This run uses the ASAP7 PDK with modified .lib files. The gates' delay, capacitance and power values were changed, so the results differ from those of the original ASAP7. The other PDK files (.lef, .gds, wire RC) are unchanged.

[src/rtl/strobe_scheduler_if.sv]
// Request channel of the strobe scheduler.
// Master issues delayed writes; slave holds them until due.
interface strobe_scheduler_if #(
  parameter int DELAY_W = 8
);
  logic               req_valid;
  logic               req_ready;
  logic               req_value;
  logic [DELAY_W-1:0] req_delay;

  modport master (
    output req_valid,
    output req_value,
    output req_delay,
    input  req_ready
  );

  modport slave (
    input  req_valid,
    input  req_value,
    input  req_delay,
    output req_ready
  );
endinterface

[src/rtl/strobe_scheduler.sv]
// Delayed-assignment scheduler driving strobe; latest accept wins.
// Optional STROBE_SCHED_SQUASH_EN merges requests sharing a due cycle.
module strobe_scheduler #(
  parameter int   DEPTH       = 4,
  parameter int   DELAY_W     = 8,
  parameter logic INIT_STROBE = 1'b0
) (
  input  logic                       clk,
  input  logic                       rst_n,
  strobe_scheduler_if.slave          req,
  output logic                       strobe,
  output logic                       strobe_chg,
  output logic                       fire,
  output logic [$clog2(DEPTH+1)-1:0] fire_n,
  output logic [$clog2(DEPTH+1)-1:0] pending
);
  localparam int CW = $clog2(DEPTH+1);
  localparam int IW = $clog2(DEPTH);
  // Two slots due together were accepted less than
  // 2^DELAY_W accepts apart, so this width orders them.
  localparam int SW = DELAY_W + 1;

  typedef logic [DELAY_W-1:0] cnt_t;
  typedef logic [SW-1:0]      stamp_t;

  logic [DEPTH-1:0] vld_q, vld_d;
  logic [DEPTH-1:0] val_q, val_d;
  cnt_t             cnt_q [DEPTH];
  cnt_t             cnt_d [DEPTH];
  stamp_t           stp_q [DEPTH];
  stamp_t           stp_d [DEPTH];
  stamp_t           seq_q, seq_d;

  logic [DEPTH-1:0] due, hit;
  logic [IW-1:0]    alloc;
  logic             acc, zero, now;
  logic             found, yval;
  stamp_t           ystp;
  logic [CW-1:0]    ndue, nfire, pend_d;
  logic             retire, new_strobe, chg_d;

  function automatic logic younger(
    input stamp_t a,
    input stamp_t b
  );
    stamp_t d;
    d = a - b;
    return (d != '0) && !d[SW-1];
  endfunction

  assign req.req_ready = ~&vld_q;

  // Decode due slots, the free slot to fill and squash matches.
  always_comb begin
    acc   = req.req_valid && req.req_ready;
    zero  = (req.req_delay == '0);
    now   = acc && zero;
    due   = '0;
    hit   = '0;
    alloc = '0;
    for (int i = DEPTH - 1; i >= 0; i--) begin
      due[i] = vld_q[i] && (cnt_q[i] == '0);
      if (!vld_q[i]) alloc = IW'(i);
`ifdef STROBE_SCHED_SQUASH_EN
      hit[i] = vld_q[i] && !zero &&
               (cnt_q[i] == req.req_delay);
`else
      hit[i] = 1'b0;
`endif
    end
  end

  // Retire, count down, accept, and pick the winning value.
  always_comb begin
    vld_d = vld_q;
    val_d = val_q;
    cnt_d = cnt_q;
    stp_d = stp_q;
    seq_d = seq_q;
    found = 1'b0;
    yval  = 1'b0;
    ystp  = '0;
    ndue  = '0;
    for (int i = 0; i < DEPTH; i++) begin
      if (due[i]) begin
        vld_d[i] = 1'b0;
        ndue     = ndue + CW'(1);
        if (!found || younger(stp_q[i], ystp)) begin
          found = 1'b1;
          ystp  = stp_q[i];
          yval  = val_q[i];
        end
      end else if (vld_q[i]) begin
        cnt_d[i] = cnt_q[i] - cnt_t'(1);
      end
    end
    if (acc) begin
      seq_d = seq_q + stamp_t'(1);
      if (!zero && (hit != '0)) begin
        for (int i = 0; i < DEPTH; i++) begin
          if (hit[i]) begin
            val_d[i] = req.req_value;
            stp_d[i] = seq_q;
          end
        end
      end else if (!zero) begin
        vld_d[alloc] = 1'b1;
        val_d[alloc] = req.req_value;
        cnt_d[alloc] = req.req_delay - cnt_t'(1);
        stp_d[alloc] = seq_q;
      end
    end
    retire     = found || now;
    new_strobe = now ? req.req_value :
                 (found ? yval : strobe);
    chg_d      = retire && (new_strobe != strobe);
`ifdef STROBE_SCHED_SQUASH_EN
    nfire = retire ? CW'(1) : '0;
`else
    nfire = ndue + {{(CW-1){1'b0}}, now};
`endif
    pend_d = '0;
    for (int i = 0; i < DEPTH; i++) begin
      if (vld_d[i]) pend_d = pend_d + CW'(1);
    end
  end

  // Control state and registered outputs.
  always_ff @(posedge clk) begin
    if (!rst_n) begin
      vld_q      <= '0;
      seq_q      <= '0;
      strobe     <= INIT_STROBE;
      strobe_chg <= 1'b0;
      fire       <= 1'b0;
      fire_n     <= '0;
      pending    <= '0;
    end else begin
      vld_q      <= vld_d;
      seq_q      <= seq_d;
      strobe     <= new_strobe;
      strobe_chg <= chg_d;
      fire       <= retire;
      fire_n     <= nfire;
      pending    <= pend_d;
    end
  end

  // Slot payload; only meaningful while the valid bit is set.
  always_ff @(posedge clk) begin
    val_q <= val_d;
    cnt_q <= cnt_d;
    stp_q <= stp_d;
  end
endmodule
[src/flat_wrapper.sv]
// flat-port wrapper written by rule: the top's interface ports become plain ports
module strobe_scheduler_flat 
#(
  parameter int   DEPTH       = 4,
  parameter int   DELAY_W     = 8,
  parameter logic INIT_STROBE = 1'b0
)
  (clk, rst_n, strobe, strobe_chg, fire, fire_n, pending, req_req_valid, req_req_value, req_req_delay, req_req_ready);
  strobe_scheduler_if #(.DELAY_W(DELAY_W)) req_i ();
  input  logic clk;
  input  logic rst_n;
  output logic strobe;
  output logic strobe_chg;
  output logic fire;
  output logic [$clog2(DEPTH+1)-1:0] fire_n;
  output logic [$clog2(DEPTH+1)-1:0] pending;
  input wire logic [$bits(req_i.req_valid)-1:0] req_req_valid;
  input wire logic [$bits(req_i.req_value)-1:0] req_req_value;
  input wire logic [$bits(req_i.req_delay)-1:0] req_req_delay;
  output wire logic [$bits(req_i.req_ready)-1:0] req_req_ready;
  assign req_i.req_valid = req_req_valid;
  assign req_i.req_value = req_req_value;
  assign req_i.req_delay = req_req_delay;
  assign req_req_ready = req_i.req_ready;
  strobe_scheduler #(.DEPTH(DEPTH), .DELAY_W(DELAY_W), .INIT_STROBE(INIT_STROBE)) u_core (.clk(clk), .rst_n(rst_n), .req(req_i), .strobe(strobe), .strobe_chg(strobe_chg), .fire(fire), .fire_n(fire_n), .pending(pending));
endmodule
[config.mk]
export PLATFORM = asap7
export DESIGN_NAME = strobe_scheduler_flat
export DESIGN_NICKNAME = d
export VERILOG_FILES = /design/src/rtl/strobe_scheduler_if.sv /design/src/rtl/strobe_scheduler.sv /design/src/flat_wrapper.sv
export SDC_FILE = /design/constraint.sdc
export NUM_CORES = 1
export LEC_CHECK = 0
export BC_NLDM_LIB_FILES = /design/modified/asap7sc7p5t_AO_RVT_FF_nldm_211120.lib /design/modified/asap7sc7p5t_INVBUF_RVT_FF_nldm_220122.lib /design/modified/asap7sc7p5t_OA_RVT_FF_nldm_211120.lib /design/modified/asap7sc7p5t_SIMPLE_RVT_FF_nldm_211120.lib /design/modified/asap7sc7p5t_SEQ_RVT_FF_nldm_220123.lib
export BUFFER_PORTS_ARGS = -buffer_cell BUFx2_ASAP7_75t_R
export CORE_MARGIN = 1
export CORE_UTILIZATION = 30
export CORNER = BC
export DETAILED_ROUTE_END_ITERATION = 12
export PLACE_DENSITY_LB_ADDON = 0.08
export SYNTH_ARGS = -nofsm -noshare
export SYNTH_HDL_FRONTEND = slang
export SYNTH_SLANG_ARGS = --single-unit
[constraint.sdc]
# times in ps, capacitances in fF
create_clock -name clk -period 800 [get_ports clk]
set_input_delay 40 -clock clk [delete_from_list [all_inputs] [get_ports clk]]
set_output_delay 40 -clock clk [all_outputs]
set_load 1 [all_outputs]
[asap7_excerpts/config.mk]
# From asap7/config.mk (excerpt)
# A value set with ?= is a default, which the design's own settings replace.
export DONT_USE_CELLS          = *x1p*_ASAP7* *xp*_ASAP7*
export DONT_USE_CELLS          += SDF* ICG*
export IO_PLACER_H             ?= M4
export IO_PLACER_V             ?= M5
export MIN_ROUTING_LAYER       ?= M2
export MIN_CLK_ROUTING_LAYER   ?= M4
export MAX_ROUTING_LAYER       ?= M7
[asap7_excerpts/tech.lef]
# From asap7/lef/asap7_tech_1x_201209.lef (excerpt)
LAYER M2
  TYPE ROUTING ;
  DIRECTION HORIZONTAL ;
  WIDTH 0.018 ;
  PITCH 0.045 0.036 ;
END M2
LAYER M3
  TYPE ROUTING ;
  DIRECTION VERTICAL ;
  PITCH 0.036 ;
  WIDTH 0.018 ;
END M3
LAYER M4
  TYPE ROUTING ;
  DIRECTION HORIZONTAL ;
  PITCH 0.048 ;
  WIDTH 0.024 ;
END M4
LAYER M5
  TYPE ROUTING ;
  DIRECTION VERTICAL ;
  PITCH 0.048 ;
  WIDTH 0.024 ;
END M5
LAYER M6
  TYPE ROUTING ;
  DIRECTION HORIZONTAL ;
  PITCH 0.064 ;
  WIDTH 0.032 ;
END M6
LAYER M7
  TYPE ROUTING ;
  DIRECTION VERTICAL ;
  PITCH 0.064 ;
  WIDTH 0.032 ;
  TYPE ROUTING ;
  DIRECTION VERTICAL ;
END M7
# From asap7/lef/asap7sc7p5t_28_R_1x_220121a.lef (excerpt)
SITE asap7sc7p5t
  CLASS CORE ;
  SIZE 0.054 BY 0.270 ;
END asap7sc7p5t
[asap7_excerpts/setRC.tcl]
# From asap7/setRC.tcl (excerpt)
# Resistance in kohm and capacitance in fF, per um of wire. Final timing uses extracted values instead.
set_layer_rc -layer M2 -resistance 4.62311E-02 -capacitance 1.84542E-01
set_layer_rc -layer M3 -resistance 3.63251E-02 -capacitance 1.53955E-01
set_layer_rc -layer M4 -resistance 2.03083E-02 -capacitance 1.89434E-01
set_layer_rc -layer M5 -resistance 1.93005E-02 -capacitance 1.71593E-01
set_layer_rc -layer M6 -resistance 1.18619E-02 -capacitance 1.76146E-01
set_layer_rc -layer M7 -resistance 1.25311E-02 -capacitance 1.47030E-01
set_wire_rc -signal -resistance 3.23151E-02 -capacitance 1.73323E-01
set_wire_rc -clock -resistance 5.13971E-02 -capacitance 1.44549E-01
[asap7_excerpts/modified/cells.lib]
/* modified .lib (not the original values) */
/* Excerpt of the modified library that the flow read. Cells: for some kinds of gate, the type with
   the most total area after synthesis (run 1). It also covers part of the worst setup path after
   synthesis (run 1). Delay tables are given for some arcs of that path, cut to the rows and columns
   near its slews and loads. Where several tables fit an arc's edges, the slowest sets its delay;
   tables that set no delay on this path are left out. Further tables are examples, with their first
   few index points only. All files have the units and conditions of the first. Everything else is
   left out. */
/* /design/modified/asap7sc7p5t_AO_RVT_FF_nldm_211120.lib (modified) */
library (asap7sc7p5t_AO_RVT_FF_nldm_211120) {
  delay_model : table_lookup;
  capacitive_load_unit (1,ff);
  leakage_power_unit : "1pW";
  time_unit : "1ps";
  voltage_unit : "1V";
  input_threshold_pct_fall : 50;
  input_threshold_pct_rise : 50;
  nom_voltage : 0.77;
  output_threshold_pct_fall : 50;
  output_threshold_pct_rise : 50;
  slew_lower_threshold_pct_fall : 10;
  slew_lower_threshold_pct_rise : 10;
  slew_upper_threshold_pct_fall : 90;
  slew_upper_threshold_pct_rise : 90;
  lu_table_template (delay_template_7x7_x1) {
    variable_1 : input_net_transition;
    variable_2 : total_output_net_capacitance;
  }
  cell (AO21x1_ASAP7_75t_R) {
    area : 0.08748;
    leakage_power () {
      value : 145.987;
    }
    pin (Y) {
      direction : output;
      function : "(A1 * A2) + (B)";
    }
    pin (A1) {
      direction : input;
      capacitance : 0.502206;
    }
    pin (A2) {
      direction : input;
      capacitance : 0.51368;
    }
    pin (B) {
      direction : input;
      capacitance : 0.513915;
    }
  }
  cell (AO22x1_ASAP7_75t_R) {
    area : 0.13122;
    pin (Y) {
      direction : output;
      function : "(A1 * A2) + (B1 * B2)";
      timing () {
        related_pin : "B1";
        timing_sense : positive_unate;
        timing_type : combinational;
        when : "(!A1 * A2 * B2)";
        cell_rise (delay_template_7x7_x1) {
          index_1 ("5, 10, 20");
          index_2 ("0.72, 1.44");
          values ( \
            "7.9623, 9.29191", \
            "8.44587, 9.77294", \
            "9.34485, 10.6805" \
          );
        }
      }
    }
    pin (A1) {
      direction : input;
      capacitance : 0.336248;
    }
    pin (A2) {
      direction : input;
      capacitance : 0.365385;
    }
    pin (B1) {
      direction : input;
      capacitance : 0.355984;
    }
    pin (B2) {
      direction : input;
      capacitance : 0.377564;
    }
  }
}
/* /design/modified/asap7sc7p5t_INVBUF_RVT_FF_nldm_220122.lib (modified) */
library (asap7sc7p5t_INVBUF_RVT_FF_nldm_211120) {
  lu_table_template (delay_template_7x7_x1) {
    variable_1 : input_net_transition;
    variable_2 : total_output_net_capacitance;
  }
  cell (BUFx2_ASAP7_75t_R) {
    area : 0.0729;
    leakage_power () {
      value : 89.588;
    }
    pin (Y) {
      direction : output;
      function : "A";
    }
    pin (A) {
      direction : input;
      capacitance : 0.530879;
    }
  }
  cell (BUFx6f_ASAP7_75t_R) {
    area : 0.1458;
    pin (Y) {
      direction : output;
      function : "A";
      timing () {
        related_pin : "A";
        timing_sense : positive_unate;
        timing_type : combinational;
        cell_fall (delay_template_7x7_x1) {
          index_1 ("5, 10, 20");
          index_2 ("2.88, 5.76, 11.52");
          values ( \
            "9.91278, 11.299, 13.6286", \
            "11.3603, 12.7365, 15.0832", \
            "13.9745, 15.372, 17.6758" \
          );
        }
      }
    }
    pin (A) {
      direction : input;
      capacitance : 1.22651;
    }
  }
  cell (INVx1_ASAP7_75t_R) {
    area : 0.04374;
    leakage_power () {
      value : 34.247;
    }
    pin (Y) {
      direction : output;
      function : "!A";
      timing () {
        related_pin : "A";
        timing_sense : negative_unate;
        timing_type : combinational;
        cell_rise (delay_template_7x7_x1) {
          index_1 ("5, 10");
          index_2 ("0.72, 1.44, 2.88");
          values ( \
            "2.62551, 3.62383, 5.57869", \
            "3.37267, 4.47393, 6.41998" \
          );
        }
      }
    }
    pin (A) {
      direction : input;
      capacitance : 0.663205;
    }
  }
}
/* /design/modified/asap7sc7p5t_OA_RVT_FF_nldm_211120.lib (modified) */
library (asap7sc7p5t_OA_RVT_FF_nldm_211120) {
  lu_table_template (delay_template_7x7_x1) {
    variable_1 : input_net_transition;
    variable_2 : total_output_net_capacitance;
  }
  cell (OA21x2_ASAP7_75t_R) {
    area : 0.10206;
    leakage_power () {
      value : 189.429;
    }
    pin (Y) {
      direction : output;
      function : "(A1 * B) + (A2 * B)";
    }
    pin (A1) {
      direction : input;
      capacitance : 0.544154;
    }
    pin (A2) {
      direction : input;
      capacitance : 0.570671;
    }
    pin (B) {
      direction : input;
      capacitance : 0.559962;
    }
  }
  cell (OA221x2_ASAP7_75t_R) {
    area : 0.23328;
    pin (Y) {
      direction : output;
      function : "(A1 * B1 * C) + (A1 * B2 * C) + (A2 * B1 * C) + (A2 * B2 * C)";
      timing () {
        related_pin : "A2";
        timing_sense : positive_unate;
        timing_type : combinational;
        when : "(!A1 * B1 * B2 * C)";
        cell_fall (delay_template_7x7_x1) {
          index_1 ("10, 20");
          index_2 ("1.44, 2.88, 5.76");
          values ( \
            "16.227, 17.8608, 20.4656", \
            "17.8811, 19.51, 22.1333" \
          );
        }
      }
    }
    pin (A1) {
      direction : input;
      capacitance : 0.84638;
    }
    pin (A2) {
      direction : input;
      capacitance : 0.902009;
    }
    pin (B1) {
      direction : input;
      capacitance : 0.829598;
    }
    pin (B2) {
      direction : input;
      capacitance : 0.887902;
    }
    pin (C) {
      direction : input;
      capacitance : 0.867327;
    }
  }
}
/* /design/modified/asap7sc7p5t_SIMPLE_RVT_FF_nldm_211120.lib (modified) */
library (asap7sc7p5t_SIMPLE_RVT_FF_nldm_250407) {
  lu_table_template (delay_template_7x7) {
    variable_1 : input_net_transition;
    variable_2 : total_output_net_capacitance;
  }
  power_lut_template (power_template_7x7) {
    variable_1 : input_transition_time;
    variable_2 : total_output_net_capacitance;
  }
  cell (AND2x2_ASAP7_75t_R) {
    area : 0.08748;
    cell_leakage_power : 146.223;
    leakage_power () {
      value : 146.223;
    }
    pin (Y) {
      direction : output;
      function : "(A * B)";
    }
    pin (A) {
      direction : input;
      capacitance : 0.492008;
    }
    pin (B) {
      direction : input;
      capacitance : 0.502;
    }
  }
  cell (AND2x4_ASAP7_75t_R) {
    area : 0.1458;
    pin (Y) {
      direction : output;
      function : "(A * B)";
      timing () {
        related_pin : "B";
        timing_sense : positive_unate;
        timing_type : combinational;
        cell_fall (delay_template_7x7) {
          index_1 ("10, 20");
          index_2 ("2.88, 5.76, 11.52");
          values ( \
            "10.2402, 11.7479, 14.3347", \
            "12.366, 13.8735, 16.4721" \
          );
        }
      }
    }
    pin (A) {
      direction : input;
      capacitance : 0.981612;
    }
    pin (B) {
      direction : input;
      capacitance : 0.945951;
    }
  }
  cell (MAJx2_ASAP7_75t_R) {
    area : 0.13122;
    cell_leakage_power : 184.012;
    leakage_power () {
      value : 184.012;
    }
    pin (Y) {
      direction : output;
      function : "(A * B) + (A * C) + (B * C)";
      timing () {
        related_pin : "C";
        timing_sense : positive_unate;
        timing_type : combinational;
        when : "(!A * B)";
        cell_fall (delay_template_7x7) {
          index_1 ("5, 10");
          index_2 ("1.44, 2.88");
          values ( \
            "15.583, 17.619", \
            "16.6662, 18.7004" \
          );
        }
      }
    }
    pin (A) {
      direction : input;
      capacitance : 0.567677;
    }
    pin (B) {
      direction : input;
      capacitance : 1.0756;
    }
    pin (C) {
      direction : input;
      capacitance : 0.926272;
    }
  }
  cell (NAND2x1_ASAP7_75t_R) {
    area : 0.08748;
    cell_leakage_power : 128.52;
    leakage_power () {
      value : 128.52;
    }
    pin (Y) {
      direction : output;
      function : "(!A) + (!B)";
      timing () {
        related_pin : "A";
        timing_sense : negative_unate;
        timing_type : combinational;
        cell_rise (delay_template_7x7) {
          index_1 ("5, 10");
          index_2 ("0.72, 1.44, 2.88");
          values ( \
            "4.18767, 5.26889, 7.37062", \
            "5.07275, 6.16043, 8.27647" \
          );
        }
      }
      internal_power () {
        related_pin : "B";
        rise_power (power_template_7x7) {
          index_1 ("5, 10");
          index_2 ("0.72, 1.44, 2.88");
          values ( \
            "0.246042, 0.269004, 0.290013", \
            "0.224405, 0.244327, 0.267498" \
          );
        }
      }
    }
    pin (A) {
      direction : input;
      capacitance : 1.0574;
    }
    pin (B) {
      direction : input;
      capacitance : 1.05894;
    }
  }
  cell (NOR2x1_ASAP7_75t_R) {
    area : 0.08748;
    cell_leakage_power : 61.4697;
    leakage_power () {
      value : 61.4697;
    }
    pin (Y) {
      direction : output;
      function : "(!A * !B)";
      timing () {
        related_pin : "A";
        timing_sense : negative_unate;
        timing_type : combinational;
        cell_rise (delay_template_7x7) {
          index_1 ("5, 10");
          index_2 ("0.72, 1.44, 2.88");
          values ( \
            "4.32459, 5.52863, 7.88357", \
            "5.10138, 6.34385, 8.71057" \
          );
        }
      }
    }
    pin (A) {
      direction : input;
      capacitance : 0.71903;
    }
    pin (B) {
      direction : input;
      capacitance : 0.728765;
    }
  }
  cell (OR3x1_ASAP7_75t_R) {
    area : 0.08748;
    cell_leakage_power : 131.052;
    leakage_power () {
      value : 131.052;
    }
    pin (Y) {
      direction : output;
      function : "(A) + (B) + (C)";
      timing () {
        related_pin : "B";
        timing_sense : positive_unate;
        timing_type : combinational;
        cell_fall (delay_template_7x7) {
          index_1 ("5, 10, 20");
          index_2 ("1.44, 2.88");
          values ( \
            "15.0292, 17.9674", \
            "15.7545, 18.6891", \
            "17.271, 20.212" \
          );
        }
      }
    }
    pin (A) {
      direction : input;
      capacitance : 0.437976;
    }
    pin (B) {
      direction : input;
      capacitance : 0.410835;
    }
    pin (C) {
      direction : input;
      capacitance : 0.433;
    }
  }
  cell (XNOR2x2_ASAP7_75t_R) {
    area : 0.16038;
    cell_leakage_power : 143.559;
    leakage_power () {
      value : 143.559;
    }
    pin (Y) {
      direction : output;
      function : "(A * B) + (!A * !B)";
      timing () {
        related_pin : "A";
        timing_sense : negative_unate;
        timing_type : combinational;
        when : "!B";
        cell_fall (delay_template_7x7) {
          index_1 ("5, 10");
          index_2 ("1.44, 2.88, 5.76, 11.52");
          values ( \
            "19.2699, 21.3067, 24.6645, 30.4901", \
            "20.4179, 22.4535, 25.8082, 31.634" \
          );
        }
      }
      internal_power () {
        related_pin : "B";
        rise_power (power_template_7x7) {
          index_1 ("5, 10");
          index_2 ("1.44, 2.88");
          values ( \
            "1.19157, 1.21038", \
            "1.18019, 1.19787" \
          );
        }
      }
    }
    pin (A) {
      direction : input;
      capacitance : 0.714278;
    }
    pin (B) {
      direction : input;
      capacitance : 0.669464;
    }
  }
}
/* /design/modified/asap7sc7p5t_SEQ_RVT_FF_nldm_220123.lib (modified) */
library (asap7sc7p5t_SEQ_RVT_FF_nldm_220123) {
  lu_table_template (delay_template_7x7) {
    variable_1 : input_net_transition;
    variable_2 : total_output_net_capacitance;
  }
  power_lut_template (passive_power_template_7x1) {
    variable_1 : input_transition_time;
  }
  cell (DFFHQNx1_ASAP7_75t_R) {
    area : 0.2916;
    leakage_power () {
      value : 186.866;
    }
    pin (QN) {
      direction : output;
      function : "IQN";
      timing () {
        related_pin : "CLK";
        timing_sense : non_unate;
        timing_type : rising_edge;
        cell_rise (delay_template_7x7) {
          index_1 ("5, 10");
          index_2 ("1.44, 2.88");
          values ( \
            "19.2848, 22.1171", \
            "20.082, 22.9175" \
          );
        }
      }
    }
    pin (CLK) {
      direction : input;
      capacitance : 0.428048;
      internal_power () {
        when : "(!D * !QN)";
        fall_power (passive_power_template_7x1) {
          index_1 ("5, 10, 20");
          values ( \
            "0.773734, 0.767489, 0.76193" \
          );
        }
      }
    }
    pin (D) {
      direction : input;
      capacitance : 0.509507;
    }
    ff (IQN,IQNN) {
      clocked_on : "CLK";
      next_state : "!D";
    }
  }
}
The following results are with the modified .lib, not the original.
**The excerpt's cells in the synthesized netlist (run 1)**

Instances and area:

| cell | number | area of all instances (sq um) |
|---|---|---|
| DFFHQNx1 | 94 | 27.410 |
| XNOR2x2 | 48 | 7.698 |
| NAND2x1 | 64 | 5.599 |
| AO21x1 | 60 | 5.249 |
| AND2x2 | 54 | 4.724 |
| OA21x2 | 43 | 4.389 |
| NOR2x1 | 38 | 3.324 |
| OR3x1 | 31 | 2.712 |
| INVx1 | 60 | 2.624 |
| BUFx2 | 34 | 2.479 |
| MAJx2 | 9 | 1.181 |
| BUFx6f | 5 | 0.729 |
| AO22x1 | 3 | 0.394 |
| OA221x2 | 1 | 0.233 |
| AND2x4 | 1 | 0.146 |
| types not in the excerpt (35) | 251 | 31.843 |
| all cells | 796 | 100.733 |

**Slew, load and delay along the worst setup path after synthesis (run 1)**

No wires, ideal clock.

- Kind: register -> register
- Launch clock arrival: 0.0 ps

Arc by arc:

| cell | pins | transitions | input transition (ps) | load capacitance (fF) | arc delay (ps) |
|---|---|---|---|---|---|
| DFFHQNx1 | CLK -> QN | rise -> rise | 0.0 | 2.34 | 20.3 |
| AND4x2 | C -> Y | rise -> rise | 11.8 | 5.21 | 23.5 |
| AND5x1 | D -> Y | rise -> rise | 16.0 | 2.77 | 24.6 |
| XNOR2x1 | B -> Y | rise -> rise | 16.3 | 1.56 | 14.2 |
| AND3x1 | B -> Y | rise -> rise | 12.8 | 1.14 | 13.4 |
| AO22x1 | B1 -> Y | rise -> rise | 7.9 | 1.17 | 9.1 |
| XNOR2x2 | A -> Y | rise -> fall | 6.1 | 5.69 | 24.8 |
| OA31x2 | A3 -> Y | fall -> fall | 14.9 | 3.58 | 13.2 |
| AO32x1 | B1 -> Y | fall -> fall | 8.7 | 1.22 | 12.3 |
| BUFx6f | A -> Y | fall -> fall | 5.9 | 3.90 | 10.7 |
| AO32x1 | B1 -> Y | fall -> fall | 5.7 | 0.38 | 10.3 |
| OR5x1 | E -> Y | fall -> fall | 3.8 | 1.90 | 24.9 |
| OA221x2 | A2 -> Y | fall -> fall | 12.2 | 1.36 | 16.5 |
| OR3x1 | B -> Y | fall -> fall | 5.7 | 2.00 | 16.3 |
| AND2x4 | B -> Y | fall -> fall | 10.2 | 4.17 | 11.0 |
| BUFx6f | A -> Y | fall -> fall | 5.9 | 6.15 | 11.7 |
| AND3x1 | A -> Y | fall -> fall | 7.3 | 1.52 | 8.9 |
| AO21x1 | B -> Y | fall -> fall | 6.7 | 0.93 | 8.5 |
| MAJx2 | C -> Y | fall -> fall | 4.4 | 2.61 | 17.1 |
| AO21x1 | A2 -> Y | fall -> fall | 9.4 | 1.21 | 8.6 |
| XNOR2x2 | B -> Y | fall -> rise | 5.0 | 0.89 | 15.3 |
| AND5x2 | E -> Y | rise -> rise | 5.8 | 1.25 | 19.7 |
| OA31x2 | A2 -> Y | rise -> rise | 7.9 | 0.44 | 10.6 |
| AO221x1 | B2 -> Y | rise -> rise | 4.0 | 0.53 | 8.4 |
| AND3x2 | B -> Y | rise -> rise | 4.6 | 0.51 | 12.6 |

- Data arrival time: 366.5 ps
- Required time: 792.3 ps
- Setup slack: 425.8 ps

The following results are with the modified .lib, not the original.
==> results of run 1 <==
[path summary, 6_finish.rpt]
| kind | slack (ps) | startpoint | endpoint | cells past startpoint |
|---|---|---|---|---|
| setup / recovery | 395 | u_core.cnt_q[27] | u_core.strobe_chg | 22 |
| hold / removal | 12 | req_req_delay[0] | u_core.cnt_q[8] | 2 |
| setup reg to reg | 395 | u_core.cnt_q[27] | u_core.strobe_chg | 22 |
| hold reg to reg | 19 | u_core.stp_q[8] | u_core.stp_q[8] | 1 |
[stage by stage]
stage	power, mW	setup slack [ps]	hold WS, ps	cell area [µm²]	cells
finish	0.580	395	11.7	104	926
global route	0.600	385	9.18	104	926
CTS	0.584	395	8.83	104	926
detailed placement	0.484	397	19.4	103	910
global placement	0.483	400	19.2	103	910
floorplan	0.463	426	18.0	101	796
[layout make-up]
cell class	count	area, µm²	area share (%)
Multi-Input combinational cell	601	67.3	64.5
Timing Repair Buffer	21	1.53	1.47
Clock inverter	5	0.437	0.419
Inverter	60	2.62	2.51
Tap cell	134	3.91	3.74
Sequential cell	94	27.4	26.3
Clock buffer	11	1.17	1.12
[power breakdown]
part | switching [mW] | internal (mW)
sequential | 0.0367 | 0.252
combinational | 0.0819 | 0.106
clock | 0.0603 | 0.0427
[state kept, by name, indices dropped and copies added (netlist names)]
signal,flops
u_core.cnt_q,32
u_core.fire,1
u_core.fire_n,3
u_core.pending,3
u_core.seq_q,9
u_core.stp_q,36
u_core.strobe,1
u_core.strobe_chg,1
u_core.val_q,4
u_core.vld_q,4
[routing by layer]
layer | vias to the layer above | part of all wire [%] | GRT usage [%]
M1 | 2786 | - | -
M2 | 3903 | 43 | 16.0
M3 | 240 | 51 | 14.5
M4 | 26 | 4.2 | 1.29
M5 | 0 | 1.5 | 1.59
M6 | 0 | 0 | 0
M7 | - | 0 | 0
[cell usage after synthesis (19+ instances only)]
library cell	count	area share (%)
AND2x2_ASAP7_75t_R	54	4.7
DFFHQNx1_ASAP7_75t_R	94	27
OR3x1_ASAP7_75t_R	31	2.7
XNOR2x2_ASAP7_75t_R	48	7.6
AOI21x1_ASAP7_75t_R	19	2.2
AND3x1_ASAP7_75t_R	44	3.8
NAND2x1_ASAP7_75t_R	64	5.6
AO21x1_ASAP7_75t_R	60	5.2
INVx1_ASAP7_75t_R	60	2.6
NOR2x1_ASAP7_75t_R	38	3.3
OA21x2_ASAP7_75t_R	43	4.4
BUFx2_ASAP7_75t_R	34	2.5
[cell families (layout without fill, tap and decap cells)]
family / count (synthesis) / in the layout / synth area share [%]
flip-flops: 94 / 94 / 27.2
AO/OA/AOI/OAI: 217 / 217 / 26.1
XOR/XNOR: 64 / 64 / 10.3
AND/OR/NAND/NOR: 311 / 311 / 29.2
buffers and inverters: 101 / 97 / 5.99
adder cells (fa/ha/maj): 9 / 9 / 1.17
==> tab_implementation.tex, run 1 <==
\begin{tabular}{lr}
\hline
Metric & Value \\
\hline
\multicolumn{2}{l}{\textbf{GRT}} \\
Remaining Overflow, GRT & 0 \\
Pin count of the biggest net entering global routing & 30 \\
Global-route wire length before repair & 3.51 mm \\
Total GRT Usage & 6.91\% \\
Number of global-route vias before repair & 6,415 \\
\multicolumn{2}{l}{\textbf{Timing}} \\
Slew Limit Headroom & 61.9\% \\
Crit share post-route & 50.6\% \\
Count of pins over their slew limit & 0 \\
Final setup vio count & 0 \\
Final hold violations & 0 \\
Peak Freq & 2470 MHz \\
Final setup skew & 4.20 ps \\
Measured slew at the worst slew-check pin & 122 ps \\
Total negative setup slack & 0 ps \\
Crit path time final & 405 ps \\
Setup repair after global routing missed its margin & false \\
\multicolumn{2}{l}{\textbf{Setup path}} \\
Kind of critical path & register to register \\
Sum of buffers and inverters on the critical path & 0 \\
Data arrival time at the worst-slack endpoint & 446 ps \\
CP Launch Type & register \\
CP required & 840 ps \\
Critical path's top delay family & simple AND/OR/NAND/NOR gates \\
CP Cell Sequence & AND4x2, AND4x2, AND3x1, XNOR2x2, NAND3x1, AOI211x1, NAND3x1, AO31x2, XNOR2x2, OR5x1, OA221x2, OR3x1, NAND2x1, OR3x2, AND2x2, XNOR2x2, OR5x1, OR2x2, OR5x1, AO31x2, AO221x1, AND3x2 \\
Type of element capturing the critical path & register \\
Max stage delay cell, worst path & AND4x2\_ASAP7\_75t\_R \\
Maximum fanout count along the critical path & 25 \\
Delay contributed by the slowest stage of the critical path & 40 ps \\
\multicolumn{2}{l}{\textbf{Route}} \\
Length of routed wiring on M2 & 1.01 mm \\
M4 routed wirelength & 98 µm \\
Count of unresolved DRC violations after routing & 0 \\
Detailed router's first-iteration violation count & 131 \\
Residual antenna-violating net count after detailed routing & 0 \\
Routed Wire Length & 2.34 mm \\
Count of TritonRoute iterations in the first routing pass & 4 \\
M3 wire length & 1.19 mm \\
Via density & 7.51 \\
Post-detailed-route wirelength per cell & 2.52 µm \\
Via count & 6,955 \\
\multicolumn{2}{l}{\textbf{Die}} \\
Core Region & 330 µm² \\
Overall die width & 20.3 µm \\
Die Area & 413 µm² \\
Ports placed on the boundary & 22 \\
Initial core utilization & 30.5\% \\
DIE HEIGHT & 20.3 µm \\
Number of rows in the core area & 67 \\
\multicolumn{2}{l}{\textbf{Layout}} \\
Share of post-route cells with drive strength above 1 & 34.2\% \\
Number of fill cells & 1,542 \\
Final Net Count & 799 \\
Most frequent standard cell in the layout excluding fill and tap cells & DFFHQNx1\_ASAP7\_75t\_R \\
Final design utilization & 31.6\% \\
Leading cell types in the layout, fill and taps excluded & DFFHQNx1\_ASAP7\_75t\_R, NAND2x1\_ASAP7\_75t\_R, INVx1\_ASAP7\_75t\_R, AO21x1\_ASAP7\_75t\_R, AND2x2\_ASAP7\_75t\_R \\
\# diodes & 0 \\
Layout overhead on the synthesized area & 3.60\% \\
\multicolumn{2}{l}{\textbf{Synthesis}} \\
Yosys warning total & 1 \\
Net count after synthesis & 808 \\
Count of state elements after synthesis & 94 \\
Synth Area per Inst & 0.127 µm² \\
Fraction of registers with async set or reset after synthesis & 0\% \\
Cell area after technology mapping & 101 µm² \\
Commonest register cell after synthesis & DFFHQNx1\_ASAP7\_75t\_R \\
Cell count after synthesis & 796 \\
Number of distinct library cells after synthesis & 50 \\
Sequential cell area fraction in the yosys report & 27.2\% \\
\multicolumn{2}{l}{\textbf{Worst hold path}} \\
Class of the tightest hold or removal check & primary input to register \\
\multicolumn{2}{l}{\textbf{Power and ir drop}} \\
Worst VDD drop & 1.11 mV \\
Power density over cell area & 5560 nW/µm² \\
Static Leak & 104 nW \\
\multicolumn{2}{l}{\textbf{Clock tree}} \\
Total of hold buffers inserted after clock tree synthesis & 0 \\
Clock insertion delay at the later pin of the skew report & 43 ps \\
Clk sink count & 94 \\
Number of H-tree levels & 3 \\
Clock-pin slew on the worst setup and hold paths & 19 ps \\
CTS max path bufs & 2 \\
Clock tree from TritonCTS & done \\
Number of gates resized after cts & 0 \\
Root Driver & BUFx4\_ASAP7\_75t\_R \\
Post-CTS Setup Repair Bufs & 0 \\
Number of buffers created by CTS & 9 \\
\multicolumn{2}{l}{\textbf{Placement}} \\
Number of buffers added on ports & 21 \\
Post-detail-place hpwl & 1.81 mm \\
GPL Wtd Cong & 0.548 \\
\multicolumn{2}{l}{\textbf{Flow run}} \\
Max-capacitance violation count & 0 \\
\multicolumn{2}{l}{\textbf{Run status}} \\
Status & finished, final reports clean \\
\hline
\end{tabular}
Note: power is estimated with default switching activity, not from simulation.
==> inputs of run 2 (changes only) <==
==> constraint.sdc (replaced) <==
# times in ps, capacitances in fF
create_clock -name clk -period 390 [get_ports clk]
set_input_delay 19.5 -clock clk [delete_from_list [all_inputs] [get_ports clk]]
set_output_delay 19.5 -clock clk [all_outputs]
set_load 1 [all_outputs]
The following results are with the modified .lib, not the original.
==> run 2 against run 1 <==
- first-iteration DRC count rose by 23%
- largest power group unchanged
- sequential power rose by 100%
- via count rose by 3.6%
- final area rose by 2.3%
- sequential cell count did not move
- sequential share of layout area fell by 0.59 points
- power rose by 110%
==> tab_implementation.tex, run 2 (same netlist as run 1, synthesis figures left out) <==
\begin{tabular}{lr}
\hline
Metric & Value \\
\hline
\multicolumn{2}{l}{\textbf{Layout}} \\
\# diodes & 0 (unchanged) \\
Layout overhead on the synthesized area & 5.98\% \\
Max reg flops & 36 (unchanged) \\
Final Net Count & 828 (+3.6\%) \\
Leading cell types in the layout, fill and taps excluded & DFFHQNx1\_ASAP7\_75t\_R, NAND2x1\_ASAP7\_75t\_R, INVx1\_ASAP7\_75t\_R, AO21x1\_ASAP7\_75t\_R, AND2x2\_ASAP7\_75t\_R \\
Most frequent standard cell in the layout excluding fill and tap cells & DFFHQNx1\_ASAP7\_75t\_R \\
Number of fill cells & 1,523 (-1.2\%) \\
Share of post-route cells with drive strength above 1 & 36.5\% (+2.3 points) \\
Largest registers & u\_core.stp\_q (36), u\_core.cnt\_q (32), u\_core.seq\_q (9) \\
Post-route cell area & 107 µm² (+2.3\%) \\
Register ranked first by flip-flop count & u\_core.stp\_q \\
Multi-input gate area & 67.4 µm² (+0.17\%) \\
Sequential cell area & 27.4 µm² (unchanged) \\
\multicolumn{2}{l}{\textbf{Die}} \\
Core Region & 330 µm² (unchanged) \\
Die Area & 413 µm² (unchanged) \\
DIE HEIGHT & 20.3 µm (unchanged) \\
Overall die width & 20.3 µm (unchanged) \\
Number of rows in the core area & 67 (unchanged) \\
Ports placed on the boundary & 22 (unchanged) \\
Initial core utilization & 30.5\% (unchanged) \\
\multicolumn{2}{l}{\textbf{GRT}} \\
Global-route M4 utilization & 1.19\% (-0.10 points) \\
Remaining Overflow, GRT & 0 (unchanged) \\
Total GRT Usage & 6.96\% (+0.049 points) \\
GRT M2 Usage & 16.2\% (+0.23 points) \\
Grt peak-use layer & M2 \\
Number of global-route vias before repair & 6,453 (+0.59\%) \\
Pin count of the biggest net entering global routing & 30 (unchanged) \\
M3 usage in global routing & 14.6\% (+0.037 points) \\
Global-route wire length before repair & 3.54 mm (+0.83\%) \\
\multicolumn{2}{l}{\textbf{Setup path}} \\
Source of the critical timing path & u\_core.cnt\_q[26] \\
Data arrival time at the worst-slack endpoint & 419 ps (-26 ps) \\
Type of element capturing the critical path & register \\
CP Launch Type & register \\
Delay contributed by the slowest stage of the critical path & 30 ps (-11 ps) \\
CP required & 429 ps (-411 ps) \\
CP Cell Sequence & AND4x2, AND4x2, AND3x1, XNOR2x2, NAND3x1, AOI211x1, NAND3x1, AO31x2, XNOR2x2, OR5x1, OA221x2, OR3x1, AND2x4, OA211x2, OR5x1, OA33x2, AND3x2, XOR2x1, AND5x2, OR4x1, AO31x2, AND3x2 \\
Maximum fanout count along the critical path & 15 (-40\%) \\
Worst R2R Start & u\_core.cnt\_q[26] \\
Max stage delay cell, worst path & AND4x2\_ASAP7\_75t\_R \\
Kind of critical path & register to register \\
Cell count of the worst reg-to-reg path & 22 (unchanged) \\
\multicolumn{2}{l}{\textbf{Timing}} \\
Final setup skew & 4.11 ps (-0.0918 ps) \\
Measured slew at the worst slew-check pin & 122 ps (-0.163 ps) \\
Final setup vio count & 0 (unchanged) \\
Total negative setup slack & 0 ps (unchanged) \\
Final hold violations & 0 (unchanged) \\
Setup repair after global routing missed its margin & false \\
Slew Limit Headroom & 62.0\% (about the same) \\
Worst hold slack & 4.93 ps (-6.78 ps) \\
Count of pins over their slew limit & 0 (unchanged) \\
Crit share post-route & 97.4\% (+47 points) \\
Crit path time final & 380 ps (-25.4 ps) \\
Peak Freq & 2630 MHz (+6.7\%) \\
\multicolumn{2}{l}{\textbf{Route}} \\
Via count & 7,204 (+3.6\%) \\
Detailed router's first-iteration violation count & 161 (+23\%) \\
Via density & 7.54 (+0.43\%) \\
Residual antenna-violating net count after detailed routing & 0 (unchanged) \\
Routed Wire Length & 2.37 mm (+1.6\%) \\
Post-detailed-route wirelength per cell & 2.48 µm (-1.5\%) \\
Count of TritonRoute iterations in the first routing pass & 4 (unchanged) \\
Count of unresolved DRC violations after routing & 0 (unchanged) \\
\multicolumn{2}{l}{\textbf{Flow run}} \\
Max-capacitance violation count & 0 (unchanged) \\
\multicolumn{2}{l}{\textbf{Power and ir drop}} \\
Worst VDD drop & 2.70 mV (+140\%) \\
Register share of total power & 49.3\% (-0.5 points) \\
Final total power & 1.20 mW (+110\%) \\
Clock Power Share & 17.6\% (-0.2 points) \\
P\_sw & 373 µW (+110\%) \\
Static Leak & 107 nW (+2.5\%) \\
Power density over cell area & 11,200 nW/µm² (+100\%) \\
Switching part of the total power & 31.1\% (+0.23 points) \\
Int Pwr & 827 µW (+110\%) \\
Combinational fraction of design power & 33.2\% (+0.7 points) \\
\multicolumn{2}{l}{\textbf{Placement}} \\
Area of placed instances & 104 µm² (+1.3\%) \\
GPL Wtd Cong & 0.551 (+0.49\%) \\
Number of buffers added on ports & 21 (unchanged) \\
Post-detail-place hpwl & 1.81 mm (about the same) \\
\multicolumn{2}{l}{\textbf{Clock tree}} \\
Clk sink count & 94 (unchanged) \\
Clock-pin slew on the worst setup and hold paths & 19 ps (about the same) \\
Number of H-tree levels & 3 (unchanged) \\
Number of buffers created by CTS & 9 (unchanged) \\
CTS max path bufs & 2 (unchanged) \\
Root Driver & BUFx4\_ASAP7\_75t\_R \\
Clock tree from TritonCTS & done \\
Clock insertion delay at the later pin of the skew report & 43 ps (about the same) \\
\multicolumn{2}{l}{\textbf{Worst hold path}} \\
Class of the tightest hold or removal check & primary input to register \\
Cell depth of the worst hold path & 3 (+1) \\
Critical hold path startpoint & req\_req\_delay[1] \\
\multicolumn{2}{l}{\textbf{Run status}} \\
Status & finished, final reports clean \\
\hline
\end{tabular}
run 2: cell types whose count changed in the layout (fill, tap and decap cells not counted), sizes merged:
| cell | before | now |
|---|---|---|
| BUF | 32 | 59 |
| AND4 | 19 | 20 |
| INV | 65 | 66 |
run 2: what timing repair did:
action | CTS | global route
resized for setup | 0 | 1
hold endpoints to repair | 23 | 3
setup buffers | 0 | 3
hold buffers | 9 | 1
setup endpoints to repair | 0 | 2
run 2: routing by layer:
| metal | routed length (µm) | vias to the layer above | part of all wire [%] |
|---|---|---|---|
| M1 | - | 2847 | - |
| M2 | 1040 | 4081 | 44 |
| M3 | 1200 | 242 | 51 |
| M4 | 89 | 34 | 3.8 |
| M5 | 44 | 0 | 1.9 |
| M6 | 0 | 0 | 0 |
| M7 | 0 | - | 0 |
run 2: power by group through the flow:
stage / Clock, mW / Combinational, mW / Sequential [mW]
after floorplan: 0 / 0.360 / 0.589
after global placement: 0 / 0.394 / 0.604
after detailed placement: 0 / 0.394 / 0.604
after CTS: 0.217 / 0.398 / 0.590
after global routing: 0.228 / 0.418 / 0.598
final: 0.211 / 0.398 / 0.591
run 2: cell type report:
type | count | area share [%]
sequential | 94 | 25.7
timing repair buffer | 49 | 3.59
multi-input combinational | 602 | 63.1
clock inverter | 6 | 0.451
clock buffer | 10 | 1.02
inverter | 60 | 2.46
tap | 134 | 3.66
run 2: worst max-delay path: cells and delay by family, from the launching register on:
family,cells,cell delay (ps)
XOR/XNOR,3,52
AO/OA/AOI/OAI,6,79
AND/OR/NAND/NOR,13,216
flip-flops,1,23
run 2: path summary, 6_finish.rpt:
check / slack [ps] / to
worst max-delay path: 10 / u_core.strobe_chg
worst min-delay path: 5 / u_core.cnt_q[17]
worst max register to register: 10 / u_core.strobe_chg
worst min register to register: 19 / u_core.stp_q[17]
run 2: per-stage QoR:
step,util (%),cells,setup slack (ps)
after floorplan,-,796,15.8
after global placement,31.5,925,10.2
after detailed placement,31.5,925,5.76
after CTS,32.2,950,5.11
after global routing,32.3,955,0.339
final,32.3,955,10.3
==> inputs of run 3 (changes only) <==
--- a/config.mk
+++ b/config.mk
@@ -11,6 +11,7 @@
 export CORE_UTILIZATION = 30
 export CORNER = BC
 export DETAILED_ROUTE_END_ITERATION = 12
+export MAX_ROUTING_LAYER = M5
 export PLACE_DENSITY_LB_ADDON = 0.08
 export SYNTH_ARGS = -nofsm -noshare
 export SYNTH_HDL_FRONTEND = slang
The following results are with the modified .lib, not the original.
==> run 3 against run 2 <==
- final cell count increased by 0.52%
- final area up 0.82%
- fmax decreased by 0.31%
- count of clock-buffer cells in the layout unchanged
- routed wire length rose by 1.1%
- critical path type unchanged
- hold slack got worse by 0.88 ps
- non-clock buffer count grew 5
- global-route usage grew 2.2 points
- largest power group unchanged
- sequential share of layout area decreased by 0.21 points
- clock power increased by 2%
- die area unchanged
==> tab_implementation.tex, run 3 (same netlist as run 1, synthesis figures left out) <==
\begin{tabular}{lr}
\hline
Metric & Value \\
\hline
\multicolumn{2}{l}{\textbf{Layout}} \\
Max reg flops & 36 (unchanged) \\
\# diodes & 0 (unchanged) \\
Share of post-route cells with drive strength above 1 & 36.9\% (+0.38 points) \\
Leading cell types in the layout, fill and taps excluded & DFFHQNx1\_ASAP7\_75t\_R, NAND2x1\_ASAP7\_75t\_R, INVx1\_ASAP7\_75t\_R, AO21x1\_ASAP7\_75t\_R, AND2x2\_ASAP7\_75t\_R \\
Layout overhead on the synthesized area & 6.85\% \\
Number of fill cells & 1,543 (+1.3\%) \\
Final design utilization & 32.6\% (+0.26 points) \\
Final instance count without filler cells & 960 (+0.52\%) \\
Register ranked first by flip-flop count & u\_core.stp\_q \\
Final Net Count & 833 (+0.60\%) \\
Largest registers & u\_core.stp\_q (36), u\_core.cnt\_q (32), u\_core.seq\_q (9) \\
Post-route cell area & 108 µm² (+0.82\%) \\
Most frequent standard cell in the layout excluding fill and tap cells & DFFHQNx1\_ASAP7\_75t\_R \\
\multicolumn{2}{l}{\textbf{Die}} \\
Initial core utilization & 30.5\% (unchanged) \\
Core Region & 330 µm² (unchanged) \\
Ports placed on the boundary & 22 (unchanged) \\
Die Area & 413 µm² (unchanged) \\
Overall die width & 20.3 µm (unchanged) \\
DIE HEIGHT & 20.3 µm (unchanged) \\
Number of rows in the core area & 67 (unchanged) \\
\multicolumn{2}{l}{\textbf{Placement}} \\
Number of buffers added on ports & 21 (unchanged) \\
Area of placed instances & 104 µm² (unchanged) \\
Post-detail-place hpwl & 1.83 mm (+1.3\%) \\
GPL Wtd Cong & 0.608 (+10\%) \\
Dpl ws & 5.05 ps (-0.711 ps) \\
Post-placement cell count & 925 (unchanged) \\
\multicolumn{2}{l}{\textbf{Timing}} \\
Crit path time final & 381 ps (+1.19 ps) \\
Slew Limit Headroom & 61.8\% (-0.19 points) \\
Count of pins over their slew limit & 0 (unchanged) \\
Final setup vio count & 0 (unchanged) \\
Setup repair after global routing missed its margin & true \\
Final WS setup & 9.10 ps (-1.19 ps) \\
Crit share post-route & 97.7\% (+0.31 points) \\
Final hold violations & 0 (unchanged) \\
Measured slew at the worst slew-check pin & 122 ps (+0.604 ps) \\
Peak Freq & 2630 MHz (-0.31\%) \\
Final setup skew & 3.29 ps (-0.816 ps) \\
\multicolumn{2}{l}{\textbf{Worst hold path}} \\
Class of the tightest hold or removal check & primary input to register \\
\multicolumn{2}{l}{\textbf{Setup path}} \\
Type of element capturing the critical path & register \\
Data arrival time at the worst-slack endpoint & 420 ps (about the same) \\
Maximum fanout count along the critical path & 15 (unchanged) \\
CP required & 429 ps (about the same) \\
CP Launch Type & register \\
Kind of critical path & register to register \\
\multicolumn{2}{l}{\textbf{Clock tree}} \\
Clk sink count & 94 (unchanged) \\
Number of H-tree levels & 3 (unchanged) \\
Clock tree from TritonCTS & done \\
CTS max path bufs & 2 (unchanged) \\
Clock-pin slew on the worst setup and hold paths & 19 ps (about the same) \\
Clock insertion delay at the later pin of the skew report & 43 ps (about the same) \\
Root Driver & BUFx4\_ASAP7\_75t\_R \\
Number of buffers created by CTS & 9 (unchanged) \\
\multicolumn{2}{l}{\textbf{GRT}} \\
Number of global-route vias before repair & 6,486 (+0.51\%) \\
Pin count of the biggest net entering global routing & 30 (unchanged) \\
Global-route wire length before repair & 3.58 mm (+1.2\%) \\
Remaining Overflow, GRT & 0 (unchanged) \\
Total GRT Usage & 9.18\% (+2.2 points) \\
\multicolumn{2}{l}{\textbf{Route}} \\
Count of unresolved DRC violations after routing & 0 (unchanged) \\
Via density & 7.50 (-0.63\%) \\
Count of TritonRoute iterations in the first routing pass & 4 (unchanged) \\
M3 wire length & 1.24 mm (+3.3\%) \\
Length of routed wiring on M2 & 1.04 mm (-0.19\%) \\
Via count & 7,196 (-0.11\%) \\
Routed Wire Length & 2.40 mm (+1.1\%) \\
Detailed router's first-iteration violation count & 125 (-22\%) \\
Post-detailed-route wirelength per cell & 2.50 µm (+0.57\%) \\
M4 routed wirelength & 90 µm (+1.1\%) \\
Residual antenna-violating net count after detailed routing & 0 (unchanged) \\
\multicolumn{2}{l}{\textbf{Run status}} \\
Status & finished, final reports clean \\
\multicolumn{2}{l}{\textbf{Power and ir drop}} \\
Static Leak & 107 nW (+0.47\%) \\
Power density over cell area & 11,200 nW/µm² (-0.14\%) \\
Worst VDD drop & 2.67 mV (-1.0\%) \\
Final total power & 1.21 mW (+0.68\%) \\
\multicolumn{2}{l}{\textbf{Flow run}} \\
Max-capacitance violation count & 0 (unchanged) \\
\hline
\end{tabular}
-- run 3: changes by cell type in the layout (fill, tap and decap cells not counted), sizes merged --
cell / delta
BUF: +5
CKINVDC: +1
INV: -1
-- run 3: repair_timing --
item / 4_1_cts / 5_1_grt
setup endpoints to repair: 0 / 2
hold endpoints to repair: 19 / 3
hold buffers: 9 / 1
setup buffers: 0 / 8
resized for setup: 0 / 1
-- run 3: path summary, 6_finish.rpt --
| check | cells after the start | end | start | slack (ps) |
|---|---|---|---|---|
| max reg2reg | 22 | u_core.strobe_chg | u_core.cnt_q[28] | 9 |
| max | 22 | u_core.strobe_chg | u_core.cnt_q[28] | 9 |
| min | 3 | u_core.cnt_q[24] | req_req_valid | 4 |
| min reg2reg | 1 | u_core.stp_q[17] | u_core.stp_q[17] | 19 |
-- run 3: metrics by stage --
| step | hold WS, ps | TNS (ps) |
|---|---|---|
| floorplan | 18.0 | 0 |
| global placement | 19.3 | 0 |
| detailed placement | 19.4 | 0 |
| CTS | 0.443 | 0 |
| global route | 1.67 | -0.535 |
| finish | 4.04 | 0 |
-- run 3: worst max-delay path, cell delays in order (launching register included) --
cell and delay, ps:
DFFHQNx1_ASAP7_75t_R 24, AND4x2_ASAP7_75t_R 21, AND5x1_ASAP7_75t_R 23, XNOR2x1_ASAP7_75t_R 13, AND4x1_ASAP7_75t_R 15, AO221x1_ASAP7_75t_R 13
AOI211x1_ASAP7_75t_R 17, NAND3x1_ASAP7_75t_R 18, BUFx3_ASAP7_75t_R 15, AO31x2_ASAP7_75t_R 11, XNOR2x2_ASAP7_75t_R 22, AO22x1_ASAP7_75t_R 11
XOR2x2_ASAP7_75t_R 19, OA31x2_ASAP7_75t_R 20, AO21x1_ASAP7_75t_R 11, AND2x2_ASAP7_75t_R 11, XNOR2x2_ASAP7_75t_R 18, OR5x1_ASAP7_75t_R 24
OR2x2_ASAP7_75t_R 11, OR5x1_ASAP7_75t_R 25, AO31x2_ASAP7_75t_R 9, AO221x1_ASAP7_75t_R 9, AND3x2_ASAP7_75t_R 8
-- run 3: report_power, final --
group	internal [mW]	total [mW]	switching (mW)
combinational	0.229	0.402	0.173
clock	0.0861	0.216	0.130
sequential	0.517	0.591	0.0741
total	0.832	1.21	0.377
-- run 3: cell type report --
class | instances | area, µm² | share of cell area [%]
clock buffers | 10 | 1.09 | 1.02
clock inverters | 6 | 0.758 | 0.704
inverters | 60 | 2.62 | 2.44
multi-input cells | 602 | 67.6 | 62.8
flip-flops and latches | 94 | 27.4 | 25.5
well taps | 134 | 3.91 | 3.63
repair buffers | 54 | 4.27 | 3.97
-- run 3: layer usage --
metal  global-route usage (%)  share of wire, %  up-vias
M1                          -                 -     2856
M2                       16.1                43     4071
M3                       15.2                52      244
M4                       1.47               3.8       25
M5                       1.09               1.3        0
M6                          -                 0        0
M7                          -                 0        -
